[src/rtl/pipe_ctrl_pkg.sv]
// ============================================================================
// pipe_ctrl_pkg : shared state encoding and defaults for the pipeline sequencer
// Revision      : 1.0
// ============================================================================
`default_nettype none

package pipe_ctrl_pkg;

    typedef enum logic [1:0] {
        RUN   = 2'b00,
        DWAIT = 2'b01,
        HALT  = 2'b10
    } state_e;

    localparam int CNT_W_DEF = 16;

endpackage

`default_nettype wire

[src/rtl/dff.sv]
// ============================================================================
// dff      : W-bit register with synchronous active-high reset to RST_VAL
// Revision : 1.0
// ============================================================================
`default_nettype none

module dff #(
    parameter int           W       = 1,
    parameter logic [W-1:0] RST_VAL = '0
) (
    input  logic         clk,
    input  logic         rst,
    input  logic [W-1:0] d_i,
    output logic [W-1:0] q_o
);

    always_ff @(posedge clk) begin
        if (rst) begin
            q_o <= RST_VAL;
        end else begin
            q_o <= d_i;
        end
    end

endmodule

`default_nettype wire

[src/rtl/pipe_ctrl_stall_counter.sv]
// ============================================================================
// stall_counter : saturating up-counter with synchronous reset
// Revision      : 1.0
// ============================================================================
`default_nettype none

module stall_counter
    import pipe_ctrl_pkg::*;
#(
    parameter int CNT_W = CNT_W_DEF
) (
    input  logic             clk,
    input  logic             rst,
    input  logic             inc_i,
    output logic [CNT_W-1:0] cnt_o
);

    logic [CNT_W-1:0] cnt_q;
    logic [CNT_W-1:0] cnt_d;

    // Holds at all-ones rather than wrapping so long stalls never read as short.
    always_comb begin
        cnt_d = cnt_q;
        if (inc_i && (cnt_q != {CNT_W{1'b1}})) begin
            cnt_d = cnt_q + 1'b1;
        end
    end

    always_ff @(posedge clk) begin
        if (rst) begin
            cnt_q <= '0;
        end else begin
            cnt_q <= cnt_d;
        end
    end

    assign cnt_o = cnt_q;

endmodule

`default_nettype wire

[src/rtl/pipe_ctrl.sv]
// ============================================================================
// pipe_ctrl : five-stage pipeline sequencer - enables, flushes, halt, stall count
// Revision  : 1.0
// ============================================================================
`default_nettype none

module pipe_ctrl
    import pipe_ctrl_pkg::*;
#(
    parameter int CNT_W = CNT_W_DEF
) (
    input  logic             clk,
    input  logic             rst,
    input  logic             imem_done,
    input  logic             dmem_req,
    input  logic             dmem_done,
    input  logic             load_use,
    input  logic             redirect,
    input  logic             MW_halt,
    output logic             pc_en,
    output logic             fd_en,
    output logic             dx_en,
    output logic             xm_en,
    output logic             mw_en,
    output logic             fd_flush,
    output logic             dx_flush,
    output logic             mw_flush,
    output logic             halted,
    output logic [CNT_W-1:0] stall_cnt
);

    logic [1:0] state_bits_q;
    state_e     state_q;
    state_e     state_d;
    logic       drop_q;
    logic       drop_d;
    logic       halted_q;
    logic       halted_d;
    logic       dstall;
    logic       stall_inc;

    assign state_q = state_e'(state_bits_q);
    assign dstall  = (dmem_req | (state_q == DWAIT)) & ~dmem_done;

    always_comb begin
        pc_en    = 1'b0;
        fd_en    = 1'b0;
        dx_en    = 1'b0;
        xm_en    = 1'b0;
        mw_en    = 1'b0;
        fd_flush = 1'b0;
        dx_flush = 1'b0;
        mw_flush = 1'b0;
        state_d  = state_q;
        drop_d   = drop_q;
        halted_d = halted_q;

        if (rst || (state_q == HALT)) begin
            state_d = state_q;
        end else if (MW_halt) begin
            state_d  = HALT;
            halted_d = 1'b1;
        end else if (dstall) begin
            // Everything upstream of MW is frozen, so redirect/load_use are stale.
            mw_en    = 1'b1;
            mw_flush = 1'b1;
            state_d  = DWAIT;
        end else begin
            state_d = RUN;
            if (redirect) begin
                pc_en    = 1'b1;
                fd_en    = 1'b1;
                dx_en    = 1'b1;
                xm_en    = 1'b1;
                mw_en    = 1'b1;
                fd_flush = 1'b1;
                dx_flush = 1'b1;
                drop_d   = ~imem_done;
            end else if (load_use) begin
                dx_en    = 1'b1;
                dx_flush = 1'b1;
                xm_en    = 1'b1;
                mw_en    = 1'b1;
            end else if (!imem_done || drop_q) begin
                // An orphaned fetch must finish before the new PC's fetch starts.
                fd_en    = 1'b1;
                fd_flush = 1'b1;
                dx_en    = 1'b1;
                xm_en    = 1'b1;
                mw_en    = 1'b1;
                if (drop_q && imem_done) begin
                    drop_d = 1'b0;
                end
            end else begin
                pc_en = 1'b1;
                fd_en = 1'b1;
                dx_en = 1'b1;
                xm_en = 1'b1;
                mw_en = 1'b1;
            end
        end
    end

    assign stall_inc = ~pc_en & (state_q != HALT) & ~rst;

    dff #(.W(2), .RST_VAL(RUN)) u_state_dff (
        .clk (clk),
        .rst (rst),
        .d_i (state_d),
        .q_o (state_bits_q)
    );

    dff #(.W(1), .RST_VAL(1'b0)) u_drop_dff (
        .clk (clk),
        .rst (rst),
        .d_i (drop_d),
        .q_o (drop_q)
    );

    dff #(.W(1), .RST_VAL(1'b0)) u_halted_dff (
        .clk (clk),
        .rst (rst),
        .d_i (halted_d),
        .q_o (halted_q)
    );

    stall_counter #(.CNT_W(CNT_W)) u_stall_counter (
        .clk   (clk),
        .rst   (rst),
        .inc_i (stall_inc),
        .cnt_o (stall_cnt)
    );

    assign halted = halted_q;

endmodule

`default_nettype wire
[config.mk]
export PLATFORM = ihp-sg13g2
export DESIGN_NAME = pipe_ctrl
export DESIGN_NICKNAME = d
export VERILOG_FILES = /design/src/rtl/pipe_ctrl_pkg.sv /design/src/rtl/dff.sv /design/src/rtl/pipe_ctrl_stall_counter.sv /design/src/rtl/pipe_ctrl.sv
export SDC_FILE = /design/constraint.sdc
export NUM_CORES = 1
export LEC_CHECK = 0
export BUFFER_PORTS_ARGS = -buffer_cell sg13g2_buf_2
export CAP_MARGIN = 40
export CORE_ASPECT_RATIO = 0.9
export CORE_MARGIN = 24
export CORE_UTILIZATION = 46
export CTS_CLUSTER_SIZE = 8
export DETAILED_ROUTE_END_ITERATION = 8
export PLACE_DENSITY = 0.7
export SYNTH_ARGS = -nofsm -noshare
export SYNTH_HDL_FRONTEND = slang
export SYNTH_SLANG_ARGS = --single-unit
[constraint.sdc]
create_clock -name clk -period 1.4 [get_ports clk]
set_input_delay 0.07 -clock clk [delete_from_list [all_inputs] [get_ports clk]]
set_output_delay 0.07 -clock clk [all_outputs]
set_load 0.05 [all_outputs]
==> impl_metrics.py, run 1 <==
metrics = {
    "clocking": {
        "cts_tree": "built",
        "ctsHtreeMaxLevel": 2,
        "cts_buffers": 5,
        "cts_buffer_depth": 2,
        "path_clk_slew_ns": 0.04,
        "ctsResizeCount": 0,
        "clockRootBuffer": "buf_4",
        "clock_latency_ns": 0.19,
        "postCtsSetupBuffers": 0,
        "clock_sinks": 20,
        "hold_buffers": 0,
    },
    "sta": {
        "final_max_slew_viol_count": 0,
        "rsz0062_at_grt": "no",
        "fin_setup_tns_ns": 0,
        "period_minus_slack_ns": 1.22,
        "min_period_over_period_pct": 86.8,
        "fmax_ghz": 0.822,
        "skew_ns": 0.00245,
        "hold_viol_final": 0,
        "worst_slew_pin_slew_ns": 0.250,
        "slew_headroom_pct": 90.0,
        "setup_violations": 0,
        "drv_fanout": 0,
    },
    "worst_setup_path": {
        "cp_data_arrival_time_ns": 1.15,
        "critPathCaptureType": "output pin",
        "cp_cell_sequence": "nor2b_1 -> o21ai_1 -> nand2_1 -> a21oi_1 -> buf_2",
        "cp_top_family": "compound AO/OA/AOI/OAI gates",
        "slowest_stage": "dfrbpq_1",
        "setup.worst_path.class": "reg2out",
        "worstReg2RegStart": "u_stall_counter.cnt_o[0]",
        "path_buf_inv": 1,
        "ff2ff_path_depth": 5,
        "slowest_delay_ns": 0.24,
        "cp_max_fo": 6,
        "r2r_end": "u_stall_counter.cnt_o[12]",
        "cp.required_ns": 1.33,
        "crit_path_start_kind": "flop",
        "rrSetupSlack_ns": 0.19,
    },
    "final_layout": {
        "layout-drive-gt1-share_pct": 19.9,
        "nets": 211,
        "finalNonFillerCells": 201,
        "area_growth_pct": 17.4,
        "diodes": 0,
    },
    "logic_synthesis": {
        "synth_compound_area_share_pct": 14.6,
        "synth-simple-area-share_pct": 29.0,
        "synth_area_um2": 2270,
        "ys_warn_count": 1,
        "yosys.area_share.xor_xnor_pct": 0,
        "yosysSeqAreaShare_pct": 43.1,
        "synth_comb_area_leader": "simple AND/OR/NAND/NOR gates",
        "yosysTopAreaCellShare_pct": 43.1,
        "ys_types": 27,
        "synth.most_common_cell": "dfrbpq_1",
        "yosys-top-cells-count": "dfrbpq_1 (20), o21ai_1 (17), a21oi_1 (15), inv_1 (11), nor2_1 (11)",
        "avgSynthCellArea_um2": 15.4,
        "ys_seq_elements": 20,
        "synth_mux_area_share_pct": 3.19,
        "yosysTopAreaCell": "dfrbpq_1",
        "synthTopCellsByArea": "dfrbpq_1 (43%), o21ai_1 (6.8%), a21oi_1 (6.0%)",
        "synthFlopType": "dfrbpq_1",
        "synth_cells": 148,
    },
    "floorplan": {
        "rows": 16,
        "core_area_um2": 4470,
        "die-area_um2": 14000,
        "initial_utilization_pct": 50.9,
        "dieWidth_um": 122,
        "pin_count": 33,
        "die_h_um": 115,
        "taps": 0,
    },
    "routing": {
        "drt_iter0_markers": 58,
        "wl_per_cell_um": 22.2,
        "wl_um": 4460,
        "avgViaCountPerCell": 5.59,
        "drc_errors": 0,
        "dr_total_vias": 1123,
        "detail-route-antenna-nets": 0,
        "drt_pass1_iterations": 4,
    },
    "job": {
        "maxCapViolCount": 0,
    },
    "global_routing": {
        "grt_pass1_wl_um": 7100,
        "grt_max_degree": 9,
        "antenna_found_initial": 0,
        "grt.total_usage_pct": 4.76,
        "grt_overflow": 0,
        "grt_pass1_vias": 1142,
    },
    "placement": {
        "placement.io_buffers": 32,
        "dp_hpwl_um": 3630,
        "gp_congestion": 0.479,
        "dpl.cell_count": 196,
    },
    "power_and_ir_drop": {
        "p_leak_uw": 0.124,
        "vdd_drop_max_uv": 3950,
        "power.density_nw_per_um2": 444,
    },
    "hold_path": {
        "worstHoldStart": "rst",
        "hold_class": "in2reg",
        "whs_endpoint": "u_drop_dff.q_o",
        "holdPathStages": 2,
    },
    "outcome": {
        "run_status": "finished, final reports clean",
    },
}
## registers in the layout, indices dropped and copies added, names as in the netlist
signal / count
u_halted_dff.q_o: 1
u_state_dff.q_o: 2
u_stall_counter.cnt_o: 16
u_drop_dff.q_o: 1
## worst register-to-register path, delay by kind of cell, from the launching register on
family | cells | stage delay, ns
flip-flops | 1 | 0.24
AND/OR/NAND/NOR | 5 | 0.86
## worst max-delay path by stage
stage | from | to | slack, ns | depth (start not counted)
detailed placement | u_stall_counter.cnt_o[0] | u_stall_counter.cnt_o[12] | 0.20 | 5
global route | u_state_dff.q_o[1] | dx_flush | 0.08 | 5
global placement | u_drop_dff.q_o | u_stall_counter.cnt_o[4] | 0.26 | 6
finish | u_state_dff.q_o[1] | dx_flush | 0.18 | 5
floorplan | u_state_dff.q_o[1] | xm_en | 0.01 | 5
CTS | u_stall_counter.cnt_o[1] | u_stall_counter.cnt_o[12] | 0.19 | 5
## power breakdown
group / internal [µW] / switching, µW / total, µW
clock network: 131 / 119 / 251
registers: 789 / 10.3 / 799
logic: 40.6 / 94.1 / 135
## layer usage
layer	vias to the layer above	global-route usage [%]	wire, µm
Metal1	622	-	-
Metal2	495	12.0	2460
Metal3	6	7.53	1960
Metal4	0	0	48
Metal5	-	0	0
## final cells by class
| cell class | count | area [µm²] |
|---|---|---|
| multi-input cells | 106 | 1070 |
| fillers | 249 | 1800 |
| flip-flops and latches | 20 | 980 |
| repair buffers | 39 | 341 |
| tie cells | 20 | 145 |
| clock buffers | 5 | 72.6 |
| inverters | 11 | 59.9 |
## cells in the final DEF (no fill, tap or decap)
master	netlist	routed
and3_1	4	4
inv_1	11	11
nor2b_1	10	10
and2_1	3	3
or3_1	4	4
buf_1	3	7
buf_2	1	32
tiehi	1	20
a21o_1	1	1
a21oi_1	15	15
a21oi_2	1	1
nor4_1	2	2
dfrbpq_1	20	20
mux2_1	4	4
nor3_1	5	4
buf_4	1	5
and4_1	3	3
nand2_1	9	9
or4_1	1	1
a221oi_1	1	1
o21ai_1	17	17
and4_2	1	1
nor3_2	0	1
nand3b_1	2	2
nand3_1	2	2
nand4_1	10	10
nor2_1	11	11
## logic make-up (layout without fill, tap and decap cells)
logic type,Yosys count,in the layout
muxes,4,4
buffers and inverters,21,55
and+or+nand+nor,67,67
DFF,20,20
other,1,20
AOI/OAI and AO/OA,35,35
## metrics by stage
step	total power, µW	area, µm²	utilization, %	hold slack, ns	setup slack (ns)
final	1180	2670	59.7	0.0451	0.184
after global routing	1230	2670	59.7	0.0413	0.0792
after CTS	1190	2670	59.7	0.0394	0.194
after detailed placement	943	2600	58.1	0.243	0.199
after global placement	938	2600	58.1	0.239	0.262
after floorplan	912	2420	-	0.131	0.0114
(Power assumes the default switching activity.)
==> run 2, diff against run 1 <==
--- a/config.mk
+++ b/config.mk
@@ -8,7 +8,6 @@
 export BUFFER_PORTS_ARGS = -buffer_cell sg13g2_buf_2
 export CAP_MARGIN = 40
 export CORE_ASPECT_RATIO = 0.9
-export CORE_MARGIN = 24
 export CORE_UTILIZATION = 46
 export CTS_CLUSTER_SIZE = 8
 export DETAILED_ROUTE_END_ITERATION = 8
==> impl_metrics.py, run 2 (synthesis results as in run 1) <==
metrics = {
    "final_layout": {
        "nets": 213,
        "final_common_cell": "buf_2",
        "diodes": 0,
        "largest_reg_flops": 16,
        "nFillCells": 281,
        "layout-drive-gt1-share_pct": 19.7,
        "fin_util_pct": 56.9,
        "regArea_um2": 980,
        "area_growth_pct": 18.0,
        "multi_input_area_um2": 1070,
        "finalNonFillerCells": 203,
        "layout_common_cells": "buf_2 (32), dfrbpq_1 (20), tiehi (20)",
    },
    "sta": {
        "hold_viol_final": 0,
        "skew_ns": 0.00526,
        "period_minus_slack_ns": 1.22,
        "slew_headroom_pct": 89.9,
        "min_period_over_period_pct": 87.1,
        "fmax_ghz": 0.820,
        "rsz0062_at_grt": "no",
        "fin_setup_tns_ns": 0,
        "worst_slew_pin_slew_ns": 0.253,
        "final_max_slew_viol_count": 0,
        "drv_fanout": 0,
        "worst_slack_ns": 0.180,
        "setup_violations": 0,
    },
    "routing": {
        "drt_iter0_markers": 95,
        "detail-route-antenna-nets": 0,
        "wl_um": 4240,
        "drt_pass1_iterations": 4,
        "dr_total_vias": 1185,
        "drc_errors": 0,
        "wl_per_cell_um": 20.9,
        "avgViaCountPerCell": 5.84,
    },
    "worst_setup_path": {
        "critPathCaptureType": "flop",
        "setup.worst_path.class": "reg2reg",
        "cp_data_arrival_time_ns": 1.29,
        "cp.required_ns": 1.47,
        "ff2ff_path_depth": 5,
        "crit_path_start_kind": "flop",
        "rrSetupSlack_ns": 0.18,
        "cp_max_fo": 7,
    },
    "floorplan": {
        "dieWidth_um": 109,
        "die-area_um2": 11100,
        "core_area_um2": 4720,
        "die_h_um": 102,
        "rows": 17,
        "pin_count": 33,
        "taps": 0,
        "initial_utilization_pct": 48.2,
    },
    "clocking": {
        "cts_buffer_depth": 2,
        "cts_buffers": 5,
        "clock_latency_ns": 0.19,
        "path_clk_slew_ns": 0.04,
        "ctsResizeCount": 0,
        "cts_tree": "built",
        "postCtsSetupBuffers": 0,
        "hold_buffers": 0,
        "clock_sinks": 20,
        "clockRootBuffer": "buf_4",
        "ctsHtreeMaxLevel": 2,
    },
    "global_routing": {
        "grt.total_usage_pct": 5.46,
        "antenna_found_initial": 0,
        "grt_max_degree": 9,
        "grt_overflow": 0,
        "grt_pass1_wl_um": 6850,
        "grt_pass1_vias": 1144,
    },
    "hold_path": {
        "holdPathStages": 2,
        "hold_class": "in2reg",
    },
    "power_and_ir_drop": {
        "p_leak_uw": 0.135,
        "finalPower_uw": 1190,
        "vdd_drop_max_uv": 2960,
        "power.density_nw_per_um2": 444,
    },
    "placement": {
        "dp_hpwl_um": 3400,
        "placement.io_buffers": 32,
        "dp_slack_ns": 0.207,
        "dpl.cell_count": 198,
        "gp_congestion": 0.531,
    },
    "job": {
        "maxCapViolCount": 0,
    },
    "outcome": {
        "run_status": "finished, final reports clean",
    },
}
-- run 2: changes by cell type in the layout (fill, tap and decap cells not counted), sizes merged --
cell / before / now
buf: 44 / 46
-- run 2: power by group --
part / internal (µW) / total [µW] / switching [µW]
logic: 41.9 / 135 / 93.3
registers: 788 / 799 / 10.0
clock network: 131 / 257 / 125
total: 962 / 1190 / 229
-- run 2: stage by stage --
step	hold slack, ns	area, µm²
3_5_place_dp	0.238	2610
4_1_cts	0.0320	2680
6_report	0.0414	2680
5_1_grt	0.0332	2680
2_1_floorplan	0.131	2420
3_3_place_gp	0.241	2610
-- run 2: worst max-delay path, stage by stage, from the launching register on --
cell and delay, ns:
dfrbpq_1 0.24, and4_1 0.25, and3_1 0.22, nand4_1 0.16, or4_1 0.20, nand2_1 0.04
-- run 2: final timing paths --
kind | from | to
setup / recovery | u_stall_counter.cnt_o[1] | u_stall_counter.cnt_o[12]
hold / removal | rst | u_drop_dff.q_o
setup reg to reg | u_stall_counter.cnt_o[1] | u_stall_counter.cnt_o[12]
hold reg to reg | u_halted_dff.q_o | u_halted_dff.q_o
-- run 2: area by class of cell --
| cell class | instances | area share [%] |
|---|---|---|
| multi-input cells | 106 | 39.9 |
| inverters | 11 | 2.23 |
| flip-flops and latches | 20 | 36.5 |
| tie cells | 20 | 5.41 |
| repair buffers | 41 | 13.3 |
| clock buffers | 5 | 2.70 |
-- run 2: routing by layer --
| layer | track usage, % | vias up | wire, µm |
|---|---|---|---|
| Metal1 | - | 628 | - |
| Metal2 | 14.0 | 533 | 2210 |
| Metal4 | 0 | 0 | 74 |
| Metal5 | 0 | - | 0 |
| Metal3 | 8.55 | 24 | 1960 |
